This run uses the ASAP7 PDK with modified .lib files. The gates' delay, capacitance and power values were changed, so the results differ from those of the original ASAP7. The other PDK files (.lef, .gds, wire RC) are unchanged.

### src/rtl/reg_file_mp_if.sv
// Register file access bus: one write port plus NREAD flat-packed read ports.
// The register file (slave) drives ready and rd_data. Decode and writeback
// (master) drive the addresses and the write data.
interface reg_file_mp_if #(
    parameter int XLEN  = 32,
    parameter int AW    = 5,
    parameter int NREAD = 2
);
    logic                     ready;
    logic                     wr_en;
    logic [AW-1:0]            wr_addr;
    logic [XLEN-1:0]          wr_data;
    logic [NREAD*AW-1:0]      rd_addr;
    logic [NREAD*XLEN-1:0]    rd_data;

    modport master (
        input  ready, rd_data,
        output wr_en, wr_addr, wr_data, rd_addr
    );

    modport slave (
        output ready, rd_data,
        input  wr_en, wr_addr, wr_data, rd_addr
    );
endinterface

### src/rtl/reg_file_mp.sv
// Parametrised RISC-V register file: NREAD combinational read ports, one
// write port, and a hardwired-zero x0.
// After reset, a sweep zeroes entries 1..NREGS-1. ready stays low until the
// sweep is done, and reads return 0 while it runs.
module reg_file_mp #(
    parameter int XLEN   = 32,
    parameter int NREGS  = 32,
    parameter int AW     = $clog2(NREGS),
    parameter int NREAD  = 2,
    parameter int BYPASS = 1
) (
    input  logic          clk,
    input  logic          rst,
    reg_file_mp_if.slave  bus
);
    localparam logic [0:0]    CLEAR = 1'b0;
    localparam logic [0:0]    RUN   = 1'b1;
    localparam logic [AW-1:0] LAST  = AW'(NREGS - 1);
    // One extra bit so that a depth of exactly 2**AW is still representable.
    localparam logic [AW:0]   DEPTH = (AW + 1)'(NREGS);

    logic [0:0]      state;
    logic [AW-1:0]   clr_idx;
    logic            rdy;
    logic [XLEN-1:0] mem [NREGS];
    logic            wr_ok;

    // A write lands only in RUN, and only to an existing register other than x0.
    assign wr_ok = (state == RUN) && bus.wr_en && (bus.wr_addr != '0) &&
                   ({1'b0, bus.wr_addr} < DEPTH);

    // Sequencer: reset restarts the clear sweep at 1; the last index hands over to RUN.
    always_ff @(posedge clk) begin
        if (!rst) begin
            state   <= CLEAR;
            clr_idx <= AW'(1);
            rdy     <= 1'b0;
        end else if (state == CLEAR) begin
            clr_idx <= clr_idx + 1'b1;
            if (clr_idx == LAST) begin
                state <= RUN;
                rdy   <= 1'b1;
            end
        end
    end

    // Storage has a single write port, shared by the clear sweep and architectural writes.
    always_ff @(posedge clk) begin
        if (rst && state == CLEAR)
            mem[clr_idx] <= '0;
        else if (wr_ok)
            mem[bus.wr_addr] <= bus.wr_data;
    end

    assign bus.ready = rdy;

    // Every read port decodes its address independently. A same-cycle write
    // to the same register is forwarded only when BYPASS is set.
    for (genvar i = 0; i < NREAD; i++) begin : g_rd
        logic [AW-1:0] ra;
        logic          ok;
        logic          hit;

        assign ra  = bus.rd_addr[i*AW +: AW];
        assign ok  = (ra != '0) && ({1'b0, ra} < DEPTH);
        assign hit = (BYPASS != 0) && bus.wr_en && (bus.wr_addr == ra);
        assign bus.rd_data[i*XLEN +: XLEN] = (state != RUN || !ok) ? '0 :
                                             hit                   ? bus.wr_data :
                                                                     mem[ra];
    end
endmodule

### src/flat_wrapper.sv
// flat-port wrapper written by rule: the top's interface ports become plain ports
module reg_file_mp_flat 
#(
    parameter int XLEN   = 32,
    parameter int NREGS  = 32,
    parameter int AW     = $clog2(NREGS),
    parameter int NREAD  = 2,
    parameter int BYPASS = 1
)
  (clk, rst, bus_ready, bus_rd_data, bus_wr_en, bus_wr_addr, bus_wr_data, bus_rd_addr);
  reg_file_mp_if #(.XLEN(XLEN), .AW(AW), .NREAD(NREAD)) bus_i ();
  input  logic clk;
  input  logic rst;
  output wire logic [$bits(bus_i.ready)-1:0] bus_ready;
  output wire logic [$bits(bus_i.rd_data)-1:0] bus_rd_data;
  input wire logic [$bits(bus_i.wr_en)-1:0] bus_wr_en;
  input wire logic [$bits(bus_i.wr_addr)-1:0] bus_wr_addr;
  input wire logic [$bits(bus_i.wr_data)-1:0] bus_wr_data;
  input wire logic [$bits(bus_i.rd_addr)-1:0] bus_rd_addr;
  assign bus_ready = bus_i.ready;
  assign bus_rd_data = bus_i.rd_data;
  assign bus_i.wr_en = bus_wr_en;
  assign bus_i.wr_addr = bus_wr_addr;
  assign bus_i.wr_data = bus_wr_data;
  assign bus_i.rd_addr = bus_rd_addr;
  reg_file_mp #(.XLEN(XLEN), .NREGS(NREGS), .AW(AW), .NREAD(NREAD), .BYPASS(BYPASS)) u_core (.clk(clk), .rst(rst), .bus(bus_i));
endmodule
### config.mk
export PLATFORM = asap7
export DESIGN_NAME = reg_file_mp_flat
export DESIGN_NICKNAME = d
export VERILOG_FILES = /design/src/rtl/reg_file_mp_if.sv /design/src/rtl/reg_file_mp.sv /design/src/flat_wrapper.sv
export SDC_FILE = /design/constraint.sdc
export NUM_CORES = 1
export LEC_CHECK = 0
export BUFFER_PORTS_ARGS = -buffer_cell BUFx2_ASAP7_75t_R
export CAP_MARGIN = 20
export CORE_MARGIN = 2
export CORE_UTILIZATION = 59
export CORNER = WC
export CTS_BUF_LIST = BUFx8_ASAP7_75t_R
export DETAILED_ROUTE_END_ITERATION = 8
export PLACE_DENSITY = 0.83
export SLEW_MARGIN = 25
export SYNTH_ARGS = -nofsm -noshare
export SYNTH_HDL_FRONTEND = slang
export SYNTH_SLANG_ARGS = --single-unit
export WC_NLDM_LIB_FILES = /design/modified/asap7sc7p5t_AO_RVT_SS_nldm_211120.lib /design/modified/asap7sc7p5t_INVBUF_RVT_SS_nldm_220122.lib /design/modified/asap7sc7p5t_OA_RVT_SS_nldm_211120.lib /design/modified/asap7sc7p5t_SIMPLE_RVT_SS_nldm_211120.lib /design/modified/asap7sc7p5t_SEQ_RVT_SS_nldm_220123.lib
### constraint.sdc
# times in ps, capacitances in fF
create_clock -name clk -period 910 [get_ports clk]
set_clock_uncertainty 20 [all_clocks]
set_input_delay 45.5 -clock clk [delete_from_list [all_inputs] [get_ports clk]]
set_output_delay 45.5 -clock clk [all_outputs]
set_load 2 [all_outputs]
### asap7_excerpts/config.mk
# From asap7/config.mk (excerpt)
# The design's config.mk overrides what is set with ?=.
export DONT_USE_CELLS          = *x1p*_ASAP7* *xp*_ASAP7*
export DONT_USE_CELLS          += SDF* ICG*
export MIN_ROUTING_LAYER       ?= M2
export MIN_CLK_ROUTING_LAYER   ?= M4
export MAX_ROUTING_LAYER       ?= M7
### asap7_excerpts/tech.lef
# From asap7/lef/asap7_tech_1x_201209.lef (excerpt)
LAYER M2
  TYPE ROUTING ;
  DIRECTION HORIZONTAL ;
  WIDTH 0.018 ;
  PITCH 0.045 0.036 ;
END M2
LAYER M3
  TYPE ROUTING ;
  DIRECTION VERTICAL ;
  PITCH 0.036 ;
  WIDTH 0.018 ;
END M3
LAYER M4
  TYPE ROUTING ;
  DIRECTION HORIZONTAL ;
  PITCH 0.048 ;
  WIDTH 0.024 ;
END M4
LAYER M5
  TYPE ROUTING ;
  DIRECTION VERTICAL ;
  PITCH 0.048 ;
  WIDTH 0.024 ;
END M5
LAYER M6
  TYPE ROUTING ;
  DIRECTION HORIZONTAL ;
  PITCH 0.064 ;
  WIDTH 0.032 ;
END M6
LAYER M7
  TYPE ROUTING ;
  DIRECTION VERTICAL ;
  PITCH 0.064 ;
  WIDTH 0.032 ;
  TYPE ROUTING ;
  DIRECTION VERTICAL ;
END M7
# From asap7/lef/asap7sc7p5t_28_R_1x_220121a.lef (excerpt)
SITE asap7sc7p5t
  CLASS CORE ;
  SIZE 0.054 BY 0.270 ;
END asap7sc7p5t
### asap7_excerpts/setRC.tcl
# From asap7/setRC.tcl (excerpt)
# Resistance in kohm and capacitance in fF, per um of wire. Final timing uses extracted values instead.
set_layer_rc -layer M2 -resistance 4.62311E-02 -capacitance 1.84542E-01
set_layer_rc -layer M3 -resistance 3.63251E-02 -capacitance 1.53955E-01
set_layer_rc -layer M4 -resistance 2.03083E-02 -capacitance 1.89434E-01
set_layer_rc -layer M5 -resistance 1.93005E-02 -capacitance 1.71593E-01
set_layer_rc -layer M6 -resistance 1.18619E-02 -capacitance 1.76146E-01
set_layer_rc -layer M7 -resistance 1.25311E-02 -capacitance 1.47030E-01
set_wire_rc -signal -resistance 3.23151E-02 -capacitance 1.73323E-01
set_wire_rc -clock -resistance 5.13971E-02 -capacitance 1.44549E-01
### asap7_excerpts/modified/cells.lib
/* modified .lib (not the original values) */
/* Excerpt of the modified library that the flow read. It holds, for a selection of cell families,
   the type with the most total area after synthesis of run 1. Some cells of the worst setup path
   after synthesis of run 1 are included. Delay tables are given for some arcs of that path, cut to
   the rows and columns near its slews and loads. Of an arc's conditions, only those that set its
   delay on the path are kept. The other tables are samples, cut to their first index points. Units
   and nominal conditions, the same in each file, are given once. Everything else is left out. */
/* /design/modified/asap7sc7p5t_AO_RVT_SS_nldm_211120.lib (modified) */
library (asap7sc7p5t_AO_RVT_SS_nldm_211120) {
  delay_model : table_lookup;
  capacitive_load_unit (1,ff);
  leakage_power_unit : "1pW";
  time_unit : "1ps";
  voltage_unit : "1V";
  nom_voltage : 0.63;
  lu_table_template (delay_template_7x7_x1) {
    variable_1 : input_net_transition;
    variable_2 : total_output_net_capacitance;
  }
  power_lut_template (power_template_7x7_x1) {
    variable_1 : input_transition_time;
    variable_2 : total_output_net_capacitance;
  }
  cell (AO32x1_ASAP7_75t_R) {
    area : 0.11664;
    pin (Y) {
      direction : output;
      function : "(A1 * A2 * A3) + (B1 * B2)";
      timing () {
        related_pin : "A2";
        timing_sense : positive_unate;
        timing_type : combinational;
        when : "(A1 * A3 * B1 * !B2)";
        cell_fall (delay_template_7x7_x1) {
          index_1 ("5, 10");
          index_2 ("0.72, 1.44, 2.88");
          values ( \
            "24.2443, 27.288, 32.2816", \
            "25.0784, 28.1214, 33.1308" \
          );
        }
      }
    }
    pin (A1) {
      direction : input;
      capacitance : 0.466978;
      rise_capacitance : 0.464106;
      fall_capacitance : 0.466978;
    }
    pin (A2) {
      direction : input;
      capacitance : 0.382854;
      rise_capacitance : 0.382854;
      fall_capacitance : 0.380172;
    }
    pin (A3) {
      direction : input;
      capacitance : 0.431154;
      rise_capacitance : 0.431154;
      fall_capacitance : 0.427334;
    }
    pin (B1) {
      direction : input;
      capacitance : 0.415392;
      rise_capacitance : 0.415392;
      fall_capacitance : 0.415157;
    }
    pin (B2) {
      direction : input;
      capacitance : 0.373094;
      rise_capacitance : 0.373094;
      fall_capacitance : 0.368904;
    }
  }
  cell (AOI21x1_ASAP7_75t_R) {
    area : 0.11664;
    leakage_power () {
      value : 2062;
    }
    pin (Y) {
      direction : output;
      function : "(!A1 * !B) + (!A2 * !B)";
      internal_power () {
        related_pin : "B";
        when : "(!A1 * !A2)";
        rise_power (power_template_7x7_x1) {
          index_1 ("5, 10");
          index_2 ("0.36, 0.72");
          values ( \
            "0.232756, 0.235606", \
            "0.228745, 0.230257" \
          );
        }
      }
    }
    pin (A1) {
      direction : input;
      capacitance : 1.02945;
      rise_capacitance : 1.02081;
      fall_capacitance : 1.02945;
    }
    pin (A2) {
      direction : input;
      capacitance : 0.885352;
      rise_capacitance : 0.885352;
      fall_capacitance : 0.883103;
    }
    pin (B) {
      direction : input;
      capacitance : 1.06635;
      rise_capacitance : 1.06635;
      fall_capacitance : 1.06424;
    }
  }
}
/* /design/modified/asap7sc7p5t_INVBUF_RVT_SS_nldm_220122.lib (modified) */
library (asap7sc7p5t_INVBUF_RVT_SS_nldm_211120) {
  lu_table_template (delay_template_7x7_x1) {
    variable_1 : input_net_transition;
    variable_2 : total_output_net_capacitance;
  }
  cell (BUFx2_ASAP7_75t_R) {
    area : 0.0729;
    leakage_power () {
      value : 2564.82;
    }
    pin (Y) {
      direction : output;
      function : "A";
      timing () {
        related_pin : "A";
        timing_sense : positive_unate;
        timing_type : combinational;
        cell_rise (delay_template_7x7_x1) {
          index_1 ("5, 10, 20, 40, 80");
          index_2 ("2.88, 5.76, 11.52, 23.04");
          values ( \
            "21.0904, 27.9494, 41.2137, 67.4616", \
            "22.4542, 29.2426, 42.5649, 68.7557", \
            "24.971, 31.8363, 45.1063, 71.377", \
            "29.8171, 36.6888, 49.8992, 76.1766", \
            "37.1589, 44.1207, 57.4242, 83.6153" \
          );
        }
      }
    }
    pin (A) {
      direction : input;
      capacitance : 0.602735;
      rise_capacitance : 0.602735;
      fall_capacitance : 0.602586;
    }
  }
  cell (INVx1_ASAP7_75t_R) {
    area : 0.04374;
    leakage_power () {
      value : 707.158;
    }
    pin (Y) {
      direction : output;
      function : "!A";
      timing () {
        related_pin : "A";
        timing_sense : negative_unate;
        timing_type : combinational;
        cell_rise (delay_template_7x7_x1) {
          index_1 ("5, 10, 20");
          index_2 ("0.72, 1.44");
          values ( \
            "6.65714, 9.79761", \
            "7.84269, 11.0048", \
            "10.1907, 13.4193" \
          );
        }
      }
    }
    pin (A) {
      direction : input;
      capacitance : 0.659793;
      rise_capacitance : 0.659793;
      fall_capacitance : 0.659048;
    }
  }
}
/* /design/modified/asap7sc7p5t_OA_RVT_SS_nldm_211120.lib (modified) */
library (asap7sc7p5t_OA_RVT_SS_nldm_211120) {
  lu_table_template (delay_template_7x7_x1) {
    variable_1 : input_net_transition;
    variable_2 : total_output_net_capacitance;
  }
  power_lut_template (power_template_7x7_x1) {
    variable_1 : input_transition_time;
    variable_2 : total_output_net_capacitance;
  }
  cell (OA211x2_ASAP7_75t_R) {
    area : 0.11664;
    leakage_power () {
      value : 2918.14;
    }
    pin (Y) {
      direction : output;
      function : "(A1 * B * C) + (A2 * B * C)";
      timing () {
        related_pin : "A2";
        timing_sense : positive_unate;
        timing_type : combinational;
        cell_fall (delay_template_7x7_x1) {
          index_1 ("10, 20");
          index_2 ("1.44, 2.88");
          values ( \
            "48.5063, 54.4385", \
            "50.8792, 56.7974" \
          );
        }
      }
      internal_power () {
        related_pin : "C";
        when : "(!A1 * A2 * B)";
        rise_power (power_template_7x7_x1) {
          index_1 ("5, 10");
          index_2 ("1.44, 2.88, 5.76");
          values ( \
            "0.237937, 0.244172, 0.253037", \
            "0.236818, 0.243071, 0.252019" \
          );
        }
      }
    }
    pin (A1) {
      direction : input;
      capacitance : 0.665201;
      rise_capacitance : 0.661579;
      fall_capacitance : 0.665201;
    }
    pin (A2) {
      direction : input;
      capacitance : 0.707662;
      rise_capacitance : 0.707662;
      fall_capacitance : 0.707001;
    }
    pin (B) {
      direction : input;
      capacitance : 0.536465;
      rise_capacitance : 0.536465;
      fall_capacitance : 0.529104;
    }
    pin (C) {
      direction : input;
      capacitance : 0.551479;
      rise_capacitance : 0.551479;
      fall_capacitance : 0.541355;
    }
  }
}
/* /design/modified/asap7sc7p5t_SIMPLE_RVT_SS_nldm_211120.lib (modified) */
library (asap7sc7p5t_SIMPLE_RVT_SS_nldm_211120) {
  lu_table_template (delay_template_7x7_x1) {
    variable_1 : input_net_transition;
    variable_2 : total_output_net_capacitance;
  }
  cell (AND2x2_ASAP7_75t_R) {
    area : 0.08748;
    leakage_power () {
      value : 2619.81;
    }
    pin (Y) {
      direction : output;
      function : "(A * B)";
      timing () {
        related_pin : "A";
        timing_sense : positive_unate;
        timing_type : combinational;
        cell_rise (delay_template_7x7_x1) {
          index_1 ("5, 10");
          index_2 ("1.44, 2.88, 5.76");
          values ( \
            "16.149, 19.3871, 25.0903", \
            "16.9628, 20.1993, 25.9064" \
          );
        }
      }
    }
    pin (A) {
      direction : input;
      capacitance : 0.519095;
      rise_capacitance : 0.519095;
      fall_capacitance : 0.507099;
    }
    pin (B) {
      direction : input;
      capacitance : 0.56885;
      rise_capacitance : 0.56827;
      fall_capacitance : 0.56885;
    }
  }
  cell (NAND2x1_ASAP7_75t_R) {
    area : 0.08748;
    leakage_power () {
      value : 1713.43;
    }
    pin (Y) {
      direction : output;
      function : "(!A) + (!B)";
      timing () {
        related_pin : "B";
        timing_sense : negative_unate;
        timing_type : combinational;
        cell_fall (delay_template_7x7_x1) {
          index_1 ("40, 80");
          index_2 ("0.72, 1.44");
          values ( \
            "15.3313, 19.7145", \
            "19.6252, 25.6379" \
          );
        }
      }
    }
    pin (A) {
      direction : input;
      capacitance : 1.21162;
      rise_capacitance : 1.21162;
      fall_capacitance : 1.16907;
    }
    pin (B) {
      direction : input;
      capacitance : 1.21102;
      rise_capacitance : 1.2109;
      fall_capacitance : 1.21102;
    }
  }
  cell (NOR2x1_ASAP7_75t_R) {
    area : 0.08748;
    leakage_power () {
      value : 1609.51;
    }
    pin (Y) {
      direction : output;
      function : "(!A * !B)";
      timing () {
        related_pin : "A";
        timing_sense : negative_unate;
        timing_type : combinational;
        cell_rise (delay_template_7x7_x1) {
          index_1 ("5, 10, 20");
          index_2 ("0.72, 1.44, 2.88");
          values ( \
            "12.4108, 16.5494, 24.7362", \
            "13.8634, 18.0326, 26.2531", \
            "16.378, 20.5784, 28.8489" \
          );
        }
      }
    }
    pin (A) {
      direction : input;
      capacitance : 1.13765;
      rise_capacitance : 1.10484;
      fall_capacitance : 1.13765;
    }
    pin (B) {
      direction : input;
      capacitance : 1.15634;
      rise_capacitance : 1.15634;
      fall_capacitance : 1.15426;
    }
  }
  cell (OR3x1_ASAP7_75t_R) {
    area : 0.08748;
    leakage_power () {
      value : 1394.02;
    }
    pin (Y) {
      direction : output;
      function : "(A) + (B) + (C)";
      timing () {
        related_pin : "C";
        timing_sense : positive_unate;
        timing_type : combinational;
        cell_fall (delay_template_7x7_x1) {
          index_1 ("5, 10, 20, 40");
          index_2 ("0.72, 1.44");
          values ( \
            "26.3115, 29.6813", \
            "27.0128, 30.3857", \
            "28.2368, 31.6046", \
            "30.4765, 33.8403" \
          );
        }
      }
    }
    pin (A) {
      direction : input;
      capacitance : 0.724916;
      rise_capacitance : 0.724916;
      fall_capacitance : 0.723939;
    }
    pin (B) {
      direction : input;
      capacitance : 0.674392;
      rise_capacitance : 0.665688;
      fall_capacitance : 0.674392;
    }
    pin (C) {
      direction : input;
      capacitance : 0.67508;
      rise_capacitance : 0.663287;
      fall_capacitance : 0.67508;
    }
  }
  cell (XNOR2x2_ASAP7_75t_R) {
    area : 0.16038;
    leakage_power () {
      value : 4624.74;
    }
    pin (Y) {
      direction : output;
      function : "(A * B) + (!A * !B)";
      timing () {
        related_pin : "A";
        timing_sense : positive_unate;
        timing_type : combinational;
        when : "B";
        cell_rise (delay_template_7x7_x1) {
          index_1 ("5, 10, 20");
          index_2 ("1.44, 2.88, 5.76");
          values ( \
            "21.9136, 25.9578, 32.9454", \
            "22.823, 26.8686, 33.8569", \
            "24.6155, 28.6536, 35.6441" \
          );
        }
      }
    }
    pin (A) {
      direction : input;
      capacitance : 0.965344;
      rise_capacitance : 0.964473;
      fall_capacitance : 0.965344;
    }
    pin (B) {
      direction : input;
      capacitance : 0.918906;
      rise_capacitance : 0.918906;
      fall_capacitance : 0.827803;
    }
  }
}
/* /design/modified/asap7sc7p5t_SEQ_RVT_SS_nldm_220123.lib (modified) */
library (asap7sc7p5t_SEQ_RVT_SS_nldm_220123) {
  lu_table_template (delay_template_7x7) {
    variable_1 : input_net_transition;
    variable_2 : total_output_net_capacitance;
  }
  power_lut_template (passive_power_template_7x1) {
    variable_1 : input_transition_time;
  }
  cell (DFFHQNx1_ASAP7_75t_R) {
    area : 0.2916;
    leakage_power () {
      value : 3526.03;
    }
    pin (QN) {
      direction : output;
      function : "IQN";
      timing () {
        related_pin : "CLK";
        timing_sense : non_unate;
        timing_type : rising_edge;
        cell_rise (delay_template_7x7) {
          index_1 ("5, 10");
          index_2 ("0.72, 1.44");
          values ( \
            "53.048, 58.9317", \
            "54.4394, 60.3191" \
          );
        }
      }
    }
    pin (CLK) {
      direction : input;
      capacitance : 0.674423;
      rise_capacitance : 0.674316;
      fall_capacitance : 0.674423;
      internal_power () {
        when : "(!D * !QN)";
        fall_power (passive_power_template_7x1) {
          index_1 ("5, 10, 20");
          values ( \
            "0.514484, 0.512087, 0.507416" \
          );
        }
      }
    }
    pin (D) {
      direction : input;
      capacitance : 0.792336;
      rise_capacitance : 0.792336;
      fall_capacitance : 0.783172;
    }
    ff (IQN,IQNN) {
      clocked_on : "CLK";
      next_state : "!D";
    }
  }
}
The following results are with the modified .lib, not the original.
# Word level (Yosys, flattened, before mapping)
# Memories as Yosys holds them, arrays and structs flattened.
# Cells that the tools add are included.
op_classes:
  n_mul: 0
  bitwise: 1
  n_mux: 14
  shifts: 0
  addsub: 1
  n_eq_ne: 3
  div: 0
  n_reduce_logical: 14
  order_cmp: 0
op_table:
  columns: ["operator", "count"]
  rows:
  - ["32-bit two-way mux", 5]
  - ["32-bit OR reduction", 1]
  - ["5-bit nonzero test", 3]
  - ["5-bit equality test", 2]
  - ["1-bit two-way mux", 8]
  - ["5-bit by 1-bit adder with 5-bit output (second input constant)", 1]
  - ["5-bit equality test (second input constant)", 1]
  - ["1-bit logical AND", 5]
  - ["5-bit two-way mux", 1]
  - ["1-bit logical NOT", 2]
  - ["1-bit logical OR", 2]
  - ["2-bit AND reduction", 1]
  - ["1-bit inverter", 1]
word_totals:
  latch_bits: 0
  wordCells: 37
  register_bits: 7
  ramBits: 1024
  memories: 1
  rom_bits: 0
  out_inout_bits: 65
memory_table:
  columns: ["name", "words", "word_bits", "read_ports", "rd_ports_with_merged_regs", "wr", "line", "text"]
  rows:
  - ["u_core.mem", 32, 32, 2, 0, 1, "reg_file_mp.sv:25", "logic [XLEN-1:0] mem [NREGS];"]

# Logic depth before layout (Yosys ltp)
# Gate-level depths: netlist of run 1.
depth:
  word_depth: 7
  mapped_depth: 10
  ltp_nobuf: 5

# Worst setup path before layout of run 1
# OpenSTA, ideal clock, no wires.
synth_path:
  path_type: "input -> output"
  startpoint: "input bus_rd_addr[0]"
  endpoint: "output bus_rd_data[17]"
  path_stages: 8
  slack_ps: 524.5
  arrival_ps: 320.0
  path_cell_list: "BUFx2 -> BUFx3 -> BUFx2 -> NAND2x1 -> OA211x2 -> OR3x1 -> AO32x1 -> OA211x2"
synth_between:
  elab_chain_cells: 4
synth_lines:
  columns: ["item", "line", "text"]
  rows:
  - ["from (decl)", "flat_wrapper.sv:19", "input wire logic [$bits(bus_i.rd_addr)-1:0] bus_rd_addr;"]
  - ["branches (longest 3 deep; another with memory 32 x 32 bit)", null, null]
  - ["32-bit two-way mux (*)", "reg_file_mp.sv:67", "assign bus.rd_data[i*XLEN +: XLEN] = (state != RUN || !ok) ? '0 :"]
  - ["to (decl)", "flat_wrapper.sv:15", "output wire logic [$bits(bus_i.rd_data)-1:0] bus_rd_data;"]
# Mark *: on every way between the ends.

# Worst setup path after layout of run 1
layout_path:
  startpoint: "register u_core.state"
  endpoint: "output bus_rd_data[48]"
layout_between:
  elab_chain_cells: 3
layout_lines:
  columns: ["item", "line", "text"]
  rows:
  - ["from (decl)", "reg_file_mp.sv:22", "logic [0:0] state;"]
  - ["from (signal assigned)", "reg_file_mp.sv:35", "state <= CLEAR;"]
  - ["from (signal assigned)", "reg_file_mp.sv:41", "state <= RUN;"]
  - ["1-bit inverter", null, null]
  - ["1-bit logical OR", "reg_file_mp.sv:67", null]
  - ["32-bit two-way mux", "reg_file_mp.sv:67", null]
# No other way between the ends.

# The excerpt's cells in the synthesized netlist of run 1
synth_cells_by_type:
  columns: ["lib_cell", "count", "area_um2"]
  rows:
  - ["DFFHQNx1", 1031, 300.640]
  - ["AOI21x1", 741, 86.430]
  - ["OA211x2", 579, 67.535]
  - ["BUFx2", 697, 50.811]
  - ["NAND2x1", 559, 48.901]
  - ["AND2x2", 529, 46.277]
  - ["OR3x1", 517, 45.227]
  - ["INVx1", 394, 17.234]
  - ["AO32x1", 64, 7.465]
  - ["NOR2x1", 38, 3.324]
  - ["XNOR2x2", 11, 1.764]
  - ["other types (26)", 2169, 242.786]
  - ["total", 7329, 918.394]

# Cell delays on the worst setup path before layout of run 1
# OpenSTA, ideal clock, no wires.
synth_path_start:
  path_type: "input -> output"
  input_arrival_ps: 45.5
synth_arcs:
  columns: ["lib_cell", "arc", "edges", "input_transition_ps", "fanout", "load_cap_fF", "arc_delay_ps", "t_out_ps"]
  rows:
  - ["BUFx2", "A to Y", "rise to rise", 0.0, 6, 4.27, 23.1, 68.6]
  - ["BUFx3", "A to Y", "rise to rise", 25.6, 10, 6.61, 29.3, 97.9]
  - ["BUFx2", "A to Y", "rise to rise", 26.6, 10, 12.11, 48.0, 145.9]
  - ["NAND2x1", "B to Y", "rise to fall", 64.4, 1, 0.54, 16.6, 162.5]
  - ["OA211x2", "C to Y", "fall to fall", 19.0, 1, 0.68, 54.9, 217.4]
  - ["OR3x1", "C to Y", "fall to fall", 20.0, 1, 0.38, 26.6, 244.0]
  - ["AO32x1", "A2 to Y", "fall to fall", 9.5, 1, 0.71, 24.9, 269.0]
  - ["OA211x2", "A2 to Y", "fall to fall", 10.8, 1, 2.00, 51.0, 320.0]
synth_capture:
  arrival_ps: 320.0
  required_time_ps: 844.5
  slack_ps: 524.5

The following results are with the modified .lib, not the original.
==> metrics.txt, run 1 <==
PortBufs 114; initial core utilization 59.6%; Final Cell Area 926 um^2; first-pass GRT wire length 41.6 mm; Slew Viols, Final 0; CP startpoint kind register; max-cap viol count 0; DIE HEIGHT 43.5 um; core area 1540 um^2; CP Class reg2out; M4 Routed Length 6.47 mm; RSZ-0062 raised after global routing false; GRT Total Usage 17.9%; Peak Freq 1410 MHz; run status finished, final reports clean; vias per inst 10.4; CTS clk-pin slew, worst paths 20 ps; proportion of power drawn by the clock network 28.7%; required time worst endpoint 845 ps; HPWL Detailed 17.2 mm; worst ir drop on vdd 1.52 mV; crit-path max cell delay 142 ps; routed vias 77400; Layout Nets 6992; router iterations before antenna repair 7; cts repair resizes 0; Slew headroom 17.7%; Post-Synthesis Cell Area 918 um^2; slowest CP cell OA21x2; setup_tns 0 ps; Int Power 2.23 mW; commonest cells after routing, fill and taps aside 1031 x DFFHQNx1, 741 x AOI21x1, 579 x OA211x2, 559 x NAND2x1, 529 x AND2x2; Synth Instances 7329; routability cong. 0.625; largest net degree at the start of global routing 128; H-Tree Depth 4; Placed Cells 7128; HP Class in2reg; pwr/cell area 3520 nW/um^2; Distinct cells, synth 37; CP endpoint kind output port; Max FO, Critical Path 20; Finish-stage setup viols 0; DR WL M3 13.7 mm; commonest non-fill, non-tap cell in the layout DFFHQNx1; Syn Nets 7379; clock tree sinks 1031; number of global-route vias before repair 66200; Routed WL 29.5 mm; Critical Path, Cell by Cell INVx2 -> OA21x2 -> BUFx2 -> OA21x2 -> OA211x2 -> BUFx2; LEAKAGE 13700 nW; Switching Fraction 31.2%; Synth async-reset ratio 0%; grt total ovfl 0; # rows 145; final critical-path share of the clock period 78.2%; final non-filler cell total 7404; syn_area_per_cell 0.125 um^2; Ant. Diodes 0; CP Data Arrival Time 646 ps; Syn-to-layout area delta 0.807%; share of layout cells above drive strength 1 25.4%; wire per inst 3.99 um; Post-CTS Setup Inserts 0; Flop pwr share 50.3%; die outline width 43.5 um; DRC 0; fin crit period 711 ps; Tot Pwr 3.26 mW; # IOs 115; CTS tree built; Initial DRC Count 2142; Slew @ Worst Pin 263 ps; dominant synthesized flop cell DFFHQNx1; die area 1890 um^2; DP Area 886 um^2; Clock Tree Buf Depth 3; Psw 1.02 mW; wire length on M2 7.55 mm; Gate power share 21.0%; final hold vios 0; hold slack final 9.15 ps; post-route ant nets 0; Syn. warnings 1; Seq/Total Area, Yosys 32.7%; Yosys reg bits 1031; CTS buffer count 138; Clock Latency Late Sink 112 ps; clock root cell BUFx8
## metrics by stage
stage | setup WS, ps | utilization, %
floorplan | 525 | -
global placement | 270 | 57.2
detailed placement | 271 | 57.5
CTS | 207 | 59.5
global route | 189 | 60.1
finish | 199 | 60.1
## kinds of logic (layout without fill, tap and decap cells)
family / Yosys count / after routing / synth area share (%)
compound gates: 2565 / 2565 / 33.1
flops: 1031 / 1031 / 32.7
xor+xnor: 12 / 12 / 0.210
simple gates: 2433 / 2433 / 24.1
buf+inv: 1288 / 1000 / 9.85
## power groups by stage
stage          logic (mW)  registers (mW)  clock network (mW)
6_report            0.683            1.64               0.938
5_1_grt             0.695            1.65               0.962
4_1_cts             0.658            1.64               0.922
3_5_place_dp        0.656            1.67                   0
3_3_place_gp        0.647            1.67                   0
2_1_floorplan       0.598            1.66                   0
## path summary, 6_finish.rpt
kind	from	slack [ps]	cells after the start	to
worst min-delay path	bus_wr_data[1]	9	4	u_core.mem[3][1]
worst max-delay path	u_core.state	199	6	bus_rd_data[48]
worst max register to register	u_core.state	255	6	u_core.mem[4][10]
worst min register to register	u_core.mem[12][31]	36	1	u_core.mem[12][31]
## routing by layer
metal	global-route usage, %	vias up	part of all wire, %
M2	37.6	40500	26
M3	35.3	9751	46
M5	6.57	92	5.7
M7	0.0116	-	0.030
M1	-	25600	-
M6	0.0904	8	0.29
M4	8.06	1402	22
## flip-flops by register name, indices dropped and copies added, names as in the netlist
signal / count
u_core.clr_idx: 5
u_core.state: 1
u_core.bus.ready: 1
u_core.mem: 1024
## cell type report
type | instances | area (um^2)
Timing Repair Buffer | 366 | 38.9
Clock buffer | 146 | 25.5
Fill cell | 7335 | 615
Clock inverter | 93 | 5.21
Sequential cell | 1031 | 301
Inverter | 395 | 17.6
Tap cell | 363 | 10.6
Multi-Input combinational cell | 5010 | 527
## critical path, delay by kind of cell (launching register included)
family | cells | cell delay [ps]
buffers and inverters | 3 | 175
flip-flops | 1 | 104
AO/OA/AOI/OAI | 3 | 244
## synth_stat cells (2+ instances only)
library cell | number | share of area, %
OA211x2 | 579 | 7.4
NAND3x1 | 8 | 0.14
NAND2x1 | 559 | 5.3
OA21x2 | 70 | 0.78
DFFHQNx1 | 1031 | 33
OAI21x1 | 259 | 3.3
AND3x1 | 361 | 3.4
AND4x1 | 389 | 4.3
INVx1 | 394 | 1.9
BUFx4f | 8 | 0.10
AOI22x1 | 65 | 1.0
OR3x1 | 517 | 4.9
AOI221x1 | 192 | 4.3
BUFx6f | 14 | 0.22
NAND3x2 | 6 | 0.19
OR4x1 | 5 | 0.056
BUFx3 | 150 | 1.4
NOR2x2 | 9 | 0.14
AND5x1 | 6 | 0.076
AO221x1 | 67 | 1.1
AO32x1 | 64 | 0.81
BUFx12f | 24 | 0.69
AO21x1 | 523 | 5.0
BUFx2 | 697 | 5.5
XNOR2x2 | 11 | 0.19
AND2x2 | 529 | 5.0
OR2x2 | 2 | 0.019
AOI21x1 | 741 | 9.4
NOR2x1 | 38 | 0.36
AO31x2 | 4 | 0.10
## what timing repair did
| item | 4_1_cts | 5_1_grt |
|---|---|---|
| hold buffers | 9 | 2 |
| hold endpoints to repair | 20 | 1 |
| setup endpoints to repair | 0 | 0 |
No activity file was read; power rests on OpenSTA's default activity.
==> inputs of run 2 (changes only) <==
--- a/config.mk
+++ b/config.mk
@@ -5,6 +5,7 @@
 export SDC_FILE = /design/constraint.sdc
 export NUM_CORES = 1
 export LEC_CHECK = 0
+export ABC_AREA = 1
 export BUFFER_PORTS_ARGS = -buffer_cell BUFx2_ASAP7_75t_R
 export CAP_MARGIN = 20
 export CORE_MARGIN = 2
==> constraint.sdc (replaced) <==
# times in ps, capacitances in fF
create_clock -name clk -period 700 [get_ports clk]
set_clock_uncertainty 20 [all_clocks]
set_input_delay 35 -clock clk [delete_from_list [all_inputs] [get_ports clk]]
set_output_delay 35 -clock clk [all_outputs]
set_load 2 [all_outputs]
The following results are with the modified .lib, not the original.
==> run 2 against run 1 <==
Routed wire length is 0.51% higher. Sequential share of layout area decreased by 3.8 points. Combinational power is 64% higher. Final cell count is 21% higher. Synthesized area grew 13%. Critical endpoint is now bus_rd_data[51]. Utilization increased by 0.25 points. The flow now finishes with violations (slew limit).
==> metrics.txt, run 2 <==
commonest non-fill, non-tap cell in the layout AOI21x1 (was DFFHQNx1); setup_tns 0 ps (unchanged); DRC 0 (unchanged); routability cong. 0.594 (was 0.625); Peak Freq 1660 MHz; grt total ovfl 0 (unchanged); worst ir drop on vdd 2.29 mV (was 1.52 mV); CTS tree built (unchanged); Int Power 2.89 mW (was 2.23 mW); routed vias 82500 (was 77400); final hold vios 0 (unchanged); final critical-path share of the clock period 86.1%; Yosys reg bits 1031 (unchanged); post-route ant nets 0 (unchanged); Flop pwr share 47.3% (was 50.3%); RSZ-0062 raised after global routing false (unchanged); die outline width 45.9 um (was 43.5 um); DIE HEIGHT 45.9 um (was 43.5 um); Finish-stage setup viols 0 (unchanged); WP buf/inv 4 (was 3); # IOs 115 (unchanged); Synth async-reset ratio 0% (unchanged); crit-path leading delay family buffers and inverters (was compound AO/OA/AOI/OAI gates); Psw 1.49 mW (was 1.02 mW); Gate power share 25.5% (was 21.0%); worst setup margin 97.6 ps (was 199 ps); Slew headroom -26.9% (was 17.7%); vias per inst 9.20 (was 10.4); Synth Instances 8916 (was 7329); # rows 154 (was 145); CP Capture Point bus_rd_data[51] (was bus_rd_data[48]); hold path depth 4 (unchanged); Tot Pwr 4.39 mW (was 3.26 mW); Critical Path, Cell by Cell BUFx8 -> INVx4 -> AND4x1 -> AO21x1 -> BUFx3 -> AO21x1 -> AOI21x1 -> BUFx2 (was INVx2 -> OA21x2 -> BUFx2 -> OA21x2 -> OA211x2 -> BUFx2); Most flops, register u_core.mem (unchanged); violated checks slew limit; RR Endpoint u_core.mem[4][17] (was u_core.mem[4][10]); Clock Latency Late Sink 113 ps (was 112 ps); share of the synthesized area in the top cell type 39.9% (was 32.7%); cell depth of the worst flop-to-flop path 10 (was 6); Routed WL 29.7 mm (was 29.5 mm); LEAKAGE 14100 nW (was 13700 nW); commonest cells after routing, fill and taps aside 3545 x AOI21x1, 1275 x INVx1, 1031 x DFFHQNx1, 996 x AO21x1, 870 x NAND2x1 (was 1031 x DFFHQNx1, 741 x AOI21x1, 579 x OA211x2, 559 x NAND2x1, 529 x AND2x2); Syn Nets 8966 (was 7379); CP Data Arrival Time 547 ps (was 646 ps); Largest regs u_core.mem: 1024 flops, u_core.clr_idx: 5 flops (unchanged); largest net degree at the start of global routing 188 (was 128); run status finished with violations (was finished, final reports clean); die area 2110 um^2 (was 1890 um^2); Distinct cells, synth 22 (was 37); clock root cell BUFx8 (unchanged); CP startpoint kind primary input (was register); dominant synthesized flop cell DFFHQNx1 (unchanged); wire per inst 3.31 um (was 3.99 um); r2r setup slk 127 ps (was 255 ps); CTS clk-pin slew, worst paths 18 ps (was 20 ps); GRT Total Usage 16.4% (was 17.9%); required time worst endpoint 645 ps (was 845 ps); HPWL Detailed 16.8 mm (was 17.2 mm); proportion of power drawn by the clock network 27.2% (was 28.7%); Seq/Total Area, Yosys 29.0% (was 32.7%); PortBufs 114 (unchanged); Slew Viols, Final 51 (was 0); Crit. Startpoint bus_rd_addr[7] (was u_core.state); HP Class in2reg (unchanged); # fillers 8243 (was 7335); clock tree sinks 1031 (unchanged); syn_area_per_cell 0.116 um^2 (was 0.125 um^2); first-pass GRT wire length 43.3 mm (was 41.6 mm); number of global-route vias before repair 73200 (was 66200); most common library cells after synthesis 3545 x AOI21x1, 1276 x INVx1, 1031 x DFFHQNx1 (was 1031 x DFFHQNx1, 741 x AOI21x1, 697 x BUFx2); fin util 60.3% (was 60.1%); crit-path max cell delay 100 ps (was 142 ps); top post-synthesis cells by area AOI21x1 40%, DFFHQNx1 29%, AO21x1 8.4%, NAND2x1 7.3%, INVx1 5.4% (was DFFHQNx1 33%, AOI21x1 9.4%, OA211x2 7.4%, BUFx2 5.5%, NAND2x1 5.3%); Post-CTS Setup Inserts 0 (unchanged); max-cap viol count 0 (unchanged); Clock Tree Buf Depth 3 (unchanged); Slew @ Worst Pin 406 ps (was 263 ps); Syn. warnings 1 (unchanged); H-Tree Depth 4 (unchanged); Stages on worst setup path 8 (was 6); Syn-to-layout area delta 1.24% (was 0.807%); Max FO, Critical Path 37 (was 20); Post-Synthesis Cell Area 1040 um^2 (was 918 um^2); max FFs per register 1024 (unchanged); core area 1740 um^2 (was 1540 um^2); R2R Path Start u_core.state (unchanged); most used cell, CP AO21x1; most instantiated library cell after synthesis AOI21x1 (was DFFHQNx1); pwr/cell area 4190 nW/um^2 (was 3520 nW/um^2); share of layout cells above drive strength 1 8.94% (was 25.4%); CP Class in2out (was reg2out); Initial DRC Count 1508 (was 2142); CTS buffer count 137 (was 138); Ant. Diodes 0 (unchanged); Layout Nets 8548 (was 6992); initial core utilization 59.6% (about the same); area leader, netlist AOI21x1 (was DFFHQNx1); Placement Setup Slack 150 ps (was 271 ps); Switching Fraction 33.9% (was 31.2%); slowest CP cell INVx4 (was OA21x2); fin crit period 602 ps; router iterations before antenna repair 7 (unchanged); cts repair resizes 0 (unchanged); CP endpoint kind output port (unchanged)
==> run 2: timing repair <==
action / in CTS / in global routing
hold buffers: 22 / 0
hold endpoints to repair: 160 / 0
setup endpoints to repair: 0 / 0
==> run 2: through the flow <==
stage,cell area (um^2),hold WS (ps),std cells
6_report,1050,7.01,8961
5_1_grt,1050,1.07,8961
4_1_cts,1040,0.0298,8927
3_5_place_dp,1010,43.0,8689
3_3_place_gp,1000,42.7,8671
2_1_floorplan,1040,39.2,8916
==> run 2: area by class of cell <==
class / instances / area, um^2 / share of cell area, %
clock buffer: 145 / 25.4 / 2.42
clock inverter: 71 / 3.70 / 0.353
inverter: 1279 / 56.9 / 5.42
multi-input combinational: 5722 / 610 / 58.1
sequential: 1031 / 301 / 28.7
tap: 386 / 11.3 / 1.07
timing repair buffer: 327 / 40.9 / 3.91
==> run 2: how the worst min path moves through the flow <==
stage	slack, ps	from	to
2_1_floorplan	39	bus_wr_data[31]	u_core.mem[1][31]
3_3_place_gp	43	u_core.mem[11][31]	u_core.mem[11][31]
3_5_place_dp	43	u_core.mem[11][9]	u_core.mem[11][9]
4_1_cts	0.03	bus_wr_data[12]	u_core.mem[24][12]
5_1_grt	1	bus_wr_data[12]	u_core.mem[30][12]
6_report	7	bus_wr_data[8]	u_core.mem[23][8]
==> run 2: power groups by stage <==
stage               Combinational [mW]  Sequential (mW)  Clock [mW]
floorplan                        0.993             2.10           0
global placement                  1.07             2.11           0
detailed placement                1.09             2.12           0
CTS                               1.10             2.08        1.18
global route                      1.16             2.09        1.23
finish                            1.12             2.08        1.19
==> run 2: cells by family after synthesis <==
group | synth area share, %
AO/OA/AOI/OAI | 49.5
AND/OR/NAND/NOR | 9.24
buffers and inverters | 12.1
XOR/XNOR | 0.170
flip-flops | 29.0
==> run 2: layer usage <==
| layer | track usage [%] | routed length, um |
|---|---|---|
| M7 | 0.0550 | 8 |
| M6 | 0.00578 | 41 |
| M5 | 3.31 | 924 |
| M4 | 7.21 | 6380 |
| M3 | 32.9 | 14100 |
| M2 | 36.6 | 8270 |
==> run 2: worst register-to-register path: cells and delay by family (launching register included) <==
kind,cells,stage delay [ps]
buffers and inverters,4,129
AND/OR/NAND/NOR,1,21
flip-flops,1,90
AO/OA/AOI/OAI,5,292
